File: config.mk
export PLATFORM = asap7
export DESIGN_NAME = switch_conditioner_flat
export DESIGN_NICKNAME = d
export VERILOG_FILES = /design/src/rtl/switch_conditioner_if.sv /design/src/rtl/switch_conditioner.sv /design/src/flat_wrapper.sv
export SDC_FILE = /design/constraint.sdc
export NUM_CORES = 1
export LEC_CHECK = 0
export ABC_AREA = 1
export ABC_CLOCK_PERIOD_IN_PS = 570
export BUFFER_PORTS_ARGS = -buffer_cell BUFx2_ASAP7_75t_R
export CELL_PAD_IN_SITES_DETAIL_PLACEMENT = 0
export CELL_PAD_IN_SITES_GLOBAL_PLACEMENT = 2
export CORE_AREA = 0.5 0.5 37.8 19.4
export CORNER = TC
export CTS_BUF_LIST = BUFx16f_ASAP7_75t_R
export DETAILED_ROUTE_END_ITERATION = 10
export DIE_AREA = 0 0 38.3 19.9
export PLACE_DENSITY = 0.94
export RECOVER_POWER = 50
export SLEW_MARGIN = 20
export SYNTH_ARGS = -nofsm -noshare
export SYNTH_HDL_FRONTEND = slang
export SYNTH_SLANG_ARGS = --single-unit
File: constraint.sdc
# times in ps, capacitances in fF
create_clock -name clk -period 570 [get_ports clk]
set_input_delay 85.5 -clock clk [delete_from_list [all_inputs] [get_ports clk]]
set_output_delay 85.5 -clock clk [all_outputs]
set_load 0.5 [all_outputs]
File: src/rtl/switch_conditioner_if.sv
// Switch conditioner bus: raw switch levels in, clean levels and strobes out.
// Optional status signals exist only when SW_CONDITIONER_STATUS_EN is defined.
interface switch_conditioner_if #(
  parameter int WIDTH = 16
);
  logic [WIDTH-1:0] SW;
  logic [WIDTH-1:0] sw_clean;
  logic [WIDTH-1:0] rise;
  logic [WIDTH-1:0] fall;
  logic             ready;
`ifdef SW_CONDITIONER_STATUS_EN
  logic [WIDTH-1:0] unstable;
  logic [7:0]       glitch_cnt;

  // Switch side drives the raw levels and consumes the conditioned outputs.
  modport master (
    output SW,
    input  sw_clean, rise, fall, ready, unstable, glitch_cnt
  );

  // Conditioner side.
  modport slave (
    input  SW,
    output sw_clean, rise, fall, ready, unstable, glitch_cnt
  );
`else
  // Switch side drives the raw levels and consumes the conditioned outputs.
  modport master (
    output SW,
    input  sw_clean, rise, fall, ready
  );

  // Conditioner side.
  modport slave (
    input  SW,
    output sw_clean, rise, fall, ready
  );
`endif
endinterface

File: src/rtl/switch_conditioner.sv
// Slide-switch front end: per-bit 2-FF synchronizer, debounce and edge strobes.
// After reset an init phase captures the current switch levels without strobes,
// then ready goes high and each bit debounces independently.
// Optional status outputs (unstable, glitch_cnt) are built when the macro
// SW_CONDITIONER_STATUS_EN is defined.
module switch_conditioner #(
  parameter int WIDTH         = 16,
  parameter bit SIM           = 1'b0,
  parameter int DB_CYCLES     = 1_000_000,
  parameter int SIM_DB_CYCLES = 4
) (
  input  logic          clk,
  input  logic          reset,
  switch_conditioner_if.slave bus
);

  localparam int N     = SIM ? SIM_DB_CYCLES : DB_CYCLES;
  localparam int CNT_W = $clog2(N + 2);
  localparam logic [CNT_W-1:0] CNT_LAST  = CNT_W'(N - 1);
  localparam logic [CNT_W-1:0] INIT_LAST = CNT_W'(N + 1);

  logic [WIDTH-1:0] sync1_q, sync2_q;
  logic [WIDTH-1:0] clean_q, clean_d;
  logic [WIDTH-1:0] rise_q, rise_d;
  logic [WIDTH-1:0] fall_q, fall_d;
  logic [CNT_W-1:0] cnt_q [WIDTH];
  logic [CNT_W-1:0] cnt_d [WIDTH];
  logic [CNT_W-1:0] init_q, init_d;
  logic             ready_q, ready_d;

  // Next-state: init capture until ready, then per-bit debounce with strobes.
  always_comb begin
    clean_d = clean_q;
    rise_d  = '0;
    fall_d  = '0;
    cnt_d   = cnt_q;
    init_d  = init_q;
    ready_d = ready_q;
    if (!ready_q) begin
      clean_d = sync2_q;
      for (int i = 0; i < WIDTH; i++) cnt_d[i] = '0;
      if (init_q == INIT_LAST) ready_d = 1'b1;
      else                     init_d  = init_q + 1'b1;
    end else begin
      for (int i = 0; i < WIDTH; i++) begin
        if (sync2_q[i] == clean_q[i]) begin
          cnt_d[i] = '0;
        end else if (cnt_q[i] == CNT_LAST) begin
          clean_d[i] = sync2_q[i];
          cnt_d[i]   = '0;
          rise_d[i]  = sync2_q[i];
          fall_d[i]  = ~sync2_q[i];
        end else begin
          cnt_d[i] = cnt_q[i] + 1'b1;
        end
      end
    end
  end

  // State registers, including the synchronizer pair with nothing between them.
  always_ff @(posedge clk) begin
    if (reset) begin
      sync1_q <= '0;
      sync2_q <= '0;
      clean_q <= '0;
      rise_q  <= '0;
      fall_q  <= '0;
      for (int i = 0; i < WIDTH; i++) cnt_q[i] <= '0;
      init_q  <= '0;
      ready_q <= 1'b0;
    end else begin
      sync1_q <= bus.SW;
      sync2_q <= sync1_q;
      clean_q <= clean_d;
      rise_q  <= rise_d;
      fall_q  <= fall_d;
      cnt_q   <= cnt_d;
      init_q  <= init_d;
      ready_q <= ready_d;
    end
  end

  assign bus.sw_clean = clean_q;
  assign bus.rise     = rise_q;
  assign bus.fall     = fall_q;
  assign bus.ready    = ready_q;

`ifdef SW_CONDITIONER_STATUS_EN
  logic [WIDTH-1:0] unstable;
  logic [WIDTH-1:0] abort;
  logic [7:0]       glitch_q, glitch_d;
  int               glitchSum;

  // A bit is unstable while it has a partial count; an abort is a partial
  // count that ends because the level returned to the clean value.
  always_comb begin
    unstable  = '0;
    abort     = '0;
    for (int i = 0; i < WIDTH; i++) begin
      unstable[i] = (cnt_q[i] != '0);
      abort[i]    = ready_q && (cnt_q[i] != '0) && (sync2_q[i] == clean_q[i]);
    end
    glitchSum = int'(glitch_q) + $countones(abort);
    glitch_d  = (glitchSum > 255) ? 8'hFF : glitchSum[7:0];
  end

  // Saturating count of aborted transitions.
  always_ff @(posedge clk) begin
    if (reset) glitch_q <= '0;
    else       glitch_q <= glitch_d;
  end

  assign bus.unstable   = unstable;
  assign bus.glitch_cnt = glitch_q;
`endif

endmodule

File: src/flat_wrapper.sv
// flat-port wrapper written by rule: the top's interface ports become plain ports
module switch_conditioner_flat 
#(
  parameter int WIDTH         = 16,
  parameter bit SIM           = 1'b0,
  parameter int DB_CYCLES     = 1_000_000,
  parameter int SIM_DB_CYCLES = 4
)
  (clk, reset, bus_SW, bus_sw_clean, bus_rise, bus_fall, bus_ready);
  switch_conditioner_if #(.WIDTH(WIDTH)) bus_i ();
  input  logic clk;
  input  logic reset;
  input wire logic [$bits(bus_i.SW)-1:0] bus_SW;
  output wire logic [$bits(bus_i.sw_clean)-1:0] bus_sw_clean;
  output wire logic [$bits(bus_i.rise)-1:0] bus_rise;
  output wire logic [$bits(bus_i.fall)-1:0] bus_fall;
  output wire logic [$bits(bus_i.ready)-1:0] bus_ready;
  assign bus_i.SW = bus_SW;
  assign bus_sw_clean = bus_i.sw_clean;
  assign bus_rise = bus_i.rise;
  assign bus_fall = bus_i.fall;
  assign bus_ready = bus_i.ready;
  switch_conditioner #(.WIDTH(WIDTH), .SIM(SIM), .DB_CYCLES(DB_CYCLES), .SIM_DB_CYCLES(SIM_DB_CYCLES)) u_core (.clk(clk), .reset(reset), .bus(bus_i));
endmodule
==> impl_metrics.yaml, run 1 <==
critical_path:
  r2r.worst_path.cells: 5
  worst-r2r-setup-slack_ps: 155
  critical_path_peak_fanout: 30
  path_class: "in -> reg"
  data_arrival_time_of_the_worst_path_ps: 508
  endpoint_kind: "flip-flop"
  reg2reg_to: "u_core.cnt_q[12]"
  critPathRequiredTime_ps: 640
  worstSetupStartpointType: "primary input"
  timing.rr.start: "u_core.bus.ready"
floorplan:
  floorplan.io_pins: 67
  die_y_um: 19.9
  number_of_cell_rows: 69
  floorplan.die_area_um2: 762
  floorplan.core_area_um2: 694
  die_width_um: 38.3
  effective_utilization_at_floorplan_pct: 44.8
layout:
  post-route-util_pct: 47.1
  nNetsFinal: 2601
  number_of_fill_cells_in_the_layout: 3591
  final_non_filler_cell_total: 2772
  antenna_cells: 0
  post_route_cells_drive_above_1_share_pct: 17.9
  layout-area-overhead-vs-synth_pct: 5.20
  final_area_um2: 327
timing:
  maxSlewHeadroom_pct: 27.8
  maxClockFrequency_ghz: 2.28
  finalSetupViolations: 0
  slew_violations: 0
  postLayoutSetupSlackWorst_ps: 132
  final.setup.tns_ps: 0
  max_slew.worst_pin.slew_ps: 231
  fin_worst_skew_ps: 9.47
  hold_violations: 0
  rsz_0062_raised_after_global_routing: "no"
  layout_min_cycle_time_ps: 438
  min_period_over_period_pct: 76.9
global_route:
  grt.overflow.total: 0
  grt_pass1_wl_um: 7930
  grt_pass1_vias: 18051
  grt.total_usage_pct: 7.50
  grt_max_degree: 31
power:
  seq_power_share_pct: 57.9
  static-leakage-power_nw: 286
  clock_power_share_pct: 40.8
  power_internal_mw: 1.20
  ir_worst_vdd_v: 0.00212
  switchingPower_mw: 0.323
  power.density_cell_area_nw_per_um2: 4650
  netSwitchingFraction_pct: 21.2
  power_frac_comb_pct: 1.3
clock_tree:
  tritoncts.num_buffers: 22
  worst_skew_pair.late_latency_ps: 80
  cts-htree-levels: 1
  postCtsSetupRepairBufs: 0
  cts.path.max_buffers: 3
  clkSlewWorstSetupHoldPaths_ps: 19
  cts_resized: 0
  cts.hold.buffers_added: 0
  clock_sink_count: 421
  cts-root-buf: "BUFx16f_ASAP7_75t_R"
  cts_tree: "built"
placement:
  placement.setup.worst_slack_ps: 180
  hpwl_um: 3490
  dpl-instance-area_um2: 318
  placed_cells_incl_taps: 2730
  buffer_ports.inserted: 66
  globalplace.congestion: 0.559
route:
  drtPass1Iterations: 4
  drt-vias-per-instance: 6.80
  avgRoutedWirePerCell_um: 1.69
  drt_drc_violations_left: 0
  dr_total_vias: 18842
  wire_length_on_m3_um: 2300
  antenna_left: 0
  route.m4.wl_um: 180
  wl_m2_um: 2120
  drt-initial-drc-count: 308
  wl_um: 4690
run_status:
  status: "complete, no violations"
synthesis:
  synthesis.yosys.warnings: 1
  netlist_top_cells_area: "DFFHQNx1_ASAP7_75t_R, NOR2x1_ASAP7_75t_R, NAND2x1_ASAP7_75t_R"
  syn-mean-instance-area_um2: 0.123
  yosysMostFrequentCell: "DFFHQNx1_ASAP7_75t_R"
  synth_xor_xnor_area_share_pct: 3.87
  yosys.area_share.simple_pct: 40.2
  synth_ff_type: "DFFHQNx1_ASAP7_75t_R"
  synth_comb_area_leader: "simple AND/OR/NAND/NOR gates"
  synth_area_um2: 311
  synthesis.instances: 2524
  syn_nets: 2542
  share_of_the_synthesized_area_in_compound_gates_ao_oa_aoi_oai_pct: 9.86
  synthArstFlopShare_pct: 0
  ys_seq_elements: 421
  synth_cell_type_count: 33
  yosys.area.top_type_share_pct: 39.5
  synth.cells.most_frequent: "DFFHQNx1_ASAP7_75t_R, INVx1_ASAP7_75t_R, NOR2x1_ASAP7_75t_R"
  yosys.area_share.adder_pct: 0
  synth_seq_area_share_pct: 39.5
  synth_top_area_cell: "DFFHQNx1_ASAP7_75t_R"
hold_path:
  min-delay-path-class: "in -> reg"
  min-delay-start: "bus_SW[7]"
  min_delay_path_depth: 2
  worst_hold_path.endpoint: "u_core.sync1_q[7]"
flow_run:
  max_cap_viol_count: 0
## worst max-delay path, cell delays in order
cell and delay, ps:
BUFx2_ASAP7_75t_R 16, BUFx2_ASAP7_75t_R 86, INVx1_ASAP7_75t_R 138, BUFx2_ASAP7_75t_R 92
AND2x2_ASAP7_75t_R 44, AND2x2_ASAP7_75t_R 19
## registers in the layout, summed over array words and instances (netlist names)
| name | cells |
|---|---|
| u_core.bus.fall | 16 |
| u_core.sync1_q | 16 |
| u_core.bus.sw_clean | 16 |
| u_core.bus.rise | 16 |
| u_core.sync2_q | 16 |
| u_core.init_q | 20 |
| u_core.cnt_q | 320 |
| u_core.bus.ready | 1 |
## per-layer routing
metal | vias up | track usage [%] | share of wire (%)
M6 | 0 | 0 | 0
M7 | - | 0 | 0
M5 | 0 | 1.03 | 2.1
M1 | 8154 | - | -
M4 | 120 | 1.26 | 3.8
M2 | 10168 | 18.0 | 45
M3 | 400 | 15.9 | 49
## how the worst max path moves through the flow
stage | cells after the start | endpoint | from
global route | 6 | u_core.init_q[2] | reset
finish | 6 | u_core.init_q[2] | reset
CTS | 4 | bus_ready | u_core.bus.ready
global placement | 8 | u_core.cnt_q[292] | reset
floorplan | 9 | u_core.cnt_q[289] | u_core.bus.ready
detailed placement | 8 | u_core.cnt_q[292] | reset
## cell type report
type	count	area (um2)	area share, %
repair buffers	72	5.28	1.61
clock buffers	25	8.02	2.45
flip-flops and latches	421	123	37.5
inverters	388	17.0	5.21
multi-input cells	1678	168	51.3
clock inverters	15	1.27	0.388
well taps	173	5.04	1.54
## cell usage in the layout (no fill, tap or decap), types with 2 or more instances in the layout
cell type / n
NOR2x1_ASAP7_75t_R: 353
AOI21x1_ASAP7_75t_R: 103
NAND3x1_ASAP7_75t_R: 51
AND3x4_ASAP7_75t_R: 7
AND3x1_ASAP7_75t_R: 233
BUFx2_ASAP7_75t_R: 70
BUFx16f_ASAP7_75t_R: 25
NAND2x1_ASAP7_75t_R: 254
DFFHQNx1_ASAP7_75t_R: 421
AO21x1_ASAP7_75t_R: 68
XOR2x2_ASAP7_75t_R: 52
INVx2_ASAP7_75t_R: 11
BUFx3_ASAP7_75t_R: 2
AND3x2_ASAP7_75t_R: 2
OAI21x1_ASAP7_75t_R: 78
OA21x2_ASAP7_75t_R: 29
OR2x2_ASAP7_75t_R: 16
INVx3_ASAP7_75t_R: 4
AND2x2_ASAP7_75t_R: 217
OR4x1_ASAP7_75t_R: 8
AND4x1_ASAP7_75t_R: 92
NOR3x1_ASAP7_75t_R: 44
AND5x1_ASAP7_75t_R: 5
OR3x1_ASAP7_75t_R: 38
INVx1_ASAP7_75t_R: 385
XNOR2x2_ASAP7_75t_R: 23
## cell families after synthesis
logic type             after synthesis
XOR/XNOR                            75
AND/OR/NAND/NOR                   1321
flip-flops                         421
AO/OA/AOI/OAI                      282
buffers and inverters              425
## through the flow
step	total power, mW	hold WS, ps
after CTS	1.54	19.7
after floorplan	0.927	48.8
after detailed placement	0.933	49.3
after global routing	1.56	21.4
after global placement	0.933	49.1
final	1.52	25.3
## power by group through the flow
stage	clock network, mW	registers, mW	logic, mW
6_report	0.621	0.881	0.0197
5_1_grt	0.656	0.880	0.0209
4_1_cts	0.633	0.883	0.0200
3_5_place_dp	0	0.913	0.0200
3_3_place_gp	0	0.913	0.0198
2_1_floorplan	0	0.913	0.0149
(Power assumes the default switching activity.)
==> inputs of run 2 (changes only) <==
--- a/config.mk
+++ b/config.mk
@@ -6,16 +6,16 @@
 export NUM_CORES = 1
 export LEC_CHECK = 0
 export ABC_AREA = 1
-export ABC_CLOCK_PERIOD_IN_PS = 570
+export ABC_CLOCK_PERIOD_IN_PS = 420
 export BUFFER_PORTS_ARGS = -buffer_cell BUFx2_ASAP7_75t_R
 export CELL_PAD_IN_SITES_DETAIL_PLACEMENT = 0
 export CELL_PAD_IN_SITES_GLOBAL_PLACEMENT = 2
-export CORE_AREA = 0.5 0.5 37.8 19.4
+export CORE_AREA = 0.5 0.5 39.1 20.1
 export CORNER = TC
 export CTS_BUF_LIST = BUFx16f_ASAP7_75t_R
 export DETAILED_ROUTE_END_ITERATION = 10
-export DIE_AREA = 0 0 38.3 19.9
-export PLACE_DENSITY = 0.94
+export DIE_AREA = 0 0 39.6 20.6
+export PLACE_DENSITY = 0.89
 export RECOVER_POWER = 50
 export SLEW_MARGIN = 20
 export SYNTH_ARGS = -nofsm -noshare
==> constraint.sdc (replaced) <==
# times in ps, capacitances in fF
create_clock -name clk -period 420 [get_ports clk]
set_input_delay 63 -clock clk [delete_from_list [all_inputs] [get_ports clk]]
set_output_delay 63 -clock clk [all_outputs]
set_load 0.5 [all_outputs]
==> impl_metrics.yaml, run 2 (same netlist as run 1, synthesis figures left out) <==
timing:
  slew_violations: 0
  hold_violations: 0
  finalSetupViolations: 0
  final.setup.tns_ps: 0
  maxClockFrequency_ghz: 2.70
  maxSlewHeadroom_pct: 31.6
  fin_worst_skew_ps: 9.51
  hold-worst-slack_ps: 5.58
  min_period_over_period_pct: 88.2
  max_slew.worst_pin.slew_ps: 219
  layout_min_cycle_time_ps: 370
  rsz_0062_raised_after_global_routing: "no"
critical_path:
  data_arrival_time_of_the_worst_path_ps: 307
  path_class: "reg -> out"
  critical_path.max_stage_delay_ps: 62
  critical-path-top-delay-family: "buffers and inverters"
  timing.critical_path.mode_cell: "BUFx2_ASAP7_75t_R"
  crit_slowest_cell: "BUFx2_ASAP7_75t_R"
  timing.critical_path.cells: "BUFx3 > INVx1 > BUFx2 > BUFx2"
  critical_path_peak_fanout: 11
  critPathRequiredTime_ps: 357
  path_buf_inv: 4
  worstSetupStartpointType: "flip-flop"
  endpoint_kind: "output port"
power:
  power.density_cell_area_nw_per_um2: 6270
  static-leakage-power_nw: 287
  ir_worst_vdd_v: 0.00285
  power.total_mw: 2.06
global_route:
  grt_pass1_wl_um: 8510
  grt_max_degree: 31
  grt_pass1_vias: 18009
  grt.overflow.total: 0
  grt.total_usage_pct: 7.66
clock_tree:
  cts_tree: "built"
  cts.path.max_buffers: 3
  cts_resized: 0
  tritoncts.num_buffers: 22
  clkSlewWorstSetupHoldPaths_ps: 18
  clock_sink_count: 421
  cts.hold.buffers_added: 9
  postCtsSetupRepairBufs: 0
  cts-htree-levels: 1
  cts-root-buf: "BUFx16f_ASAP7_75t_R"
  worst_skew_pair.late_latency_ps: 79
route:
  drt_drc_violations_left: 0
  wl_um: 5260
  wl_m2_um: 2630
  avgRoutedWirePerCell_um: 1.88
  dr_total_vias: 19668
  wire_length_on_m3_um: 2180
  drtPass1Iterations: 4
  drt-initial-drc-count: 356
  route.m4.wl_um: 362
  antenna_left: 0
  drt-vias-per-instance: 7.03
layout:
  post_route_cells_drive_above_1_share_pct: 18.5
  nNetsFinal: 2618
  final_common_cell: "DFFHQNx1_ASAP7_75t_R"
  regMostFlops: "u_core.cnt_q"
  largest_registers: "u_core.cnt_q x320, u_core.init_q x20"
  post-route-util_pct: 43.8
  final_non_filler_cell_total: 2796
  layout-area-overhead-vs-synth_pct: 5.62
  final_cell_mix: "DFFHQNx1_ASAP7_75t_R, INVx1_ASAP7_75t_R, NOR2x1_ASAP7_75t_R"
  antenna_cells: 0
  largest_register_ffs: 320
floorplan:
  floorplan.die_area_um2: 816
  number_of_cell_rows: 72
  floorplan.core_area_um2: 750
  floorplan.io_pins: 67
  effective_utilization_at_floorplan_pct: 41.5
  die_y_um: 20.6
  die_width_um: 39.6
placement:
  hpwl_um: 3920
  placed_cells_incl_taps: 2747
  globalplace.congestion: 0.554
  buffer_ports.inserted: 66
hold_path:
  min-delay-path-class: "in -> reg"
flow_run:
  max_cap_viol_count: 0
run_status:
  status: "complete, no violations"
## run 2: cell count changes in the layout (fill, tap and decap cells not counted), sizes merged
cell  previous run  this run
BUF             97       113
## run 2: final timing paths
check	cells past startpoint	to	startpoint	slack, ps
max	4	bus_ready	u_core.bus.ready	50
min	2	u_core.sync1_q[9]	bus_SW[9]	6
max reg2reg	7	u_core.cnt_q[237]	u_core.bus.ready	62
min reg2reg	1	u_core.sync2_q[12]	u_core.sync1_q[12]	44
## run 2: worst reg2reg max path, stage delays in order, from the launching register on
cell and delay (ps):
DFFHQNx1_ASAP7_75t_R 62, NOR2x2_ASAP7_75t_R 32, INVx4_ASAP7_75t_R 36, AO21x1_ASAP7_75t_R 41, AO21x1_ASAP7_75t_R 34, AOI21x1_ASAP7_75t_R 56
INVx2_ASAP7_75t_R 51, AOI21x1_ASAP7_75t_R 28
## run 2: area by class of cell
type                            instances  area [um2]
Tap cell                              181        5.28
Clock buffer                           24        7.70
Clock inverter                         15        1.33
Inverter                              388        17.1
Sequential cell                       421         123
Multi-Input combinational cell       1678         168
Fill cell                            3548         421
Timing Repair Buffer                   89        6.55
## run 2: report_power, final
| part | total (mW) | internal (mW) | switching (mW) |
|---|---|---|---|
| registers | 1.20 | 1.19 | 0.00469 |
| clock network | 0.834 | 0.408 | 0.426 |
| logic | 0.0282 | 0.0136 | 0.0143 |
## run 2: metrics by stage
stage	setup slack [ps]	area [um2]
global placement	47.1	319
detailed placement	40.9	319
finish	49.7	328
global route	30.6	328
floorplan	124	311
CTS	56.4	329
## run 2: routing by layer
layer / vias to the layer above / track usage [%] / part of all wire (%)
M1: 8187 / - / -
M2: 10593 / 21.9 / 50
M3: 772 / 13.3 / 41
M4: 116 / 1.45 / 6.9
M5: 0 / 0.883 / 1.7
M6: 0 / 0 / 0
M7: - / 0 / 0
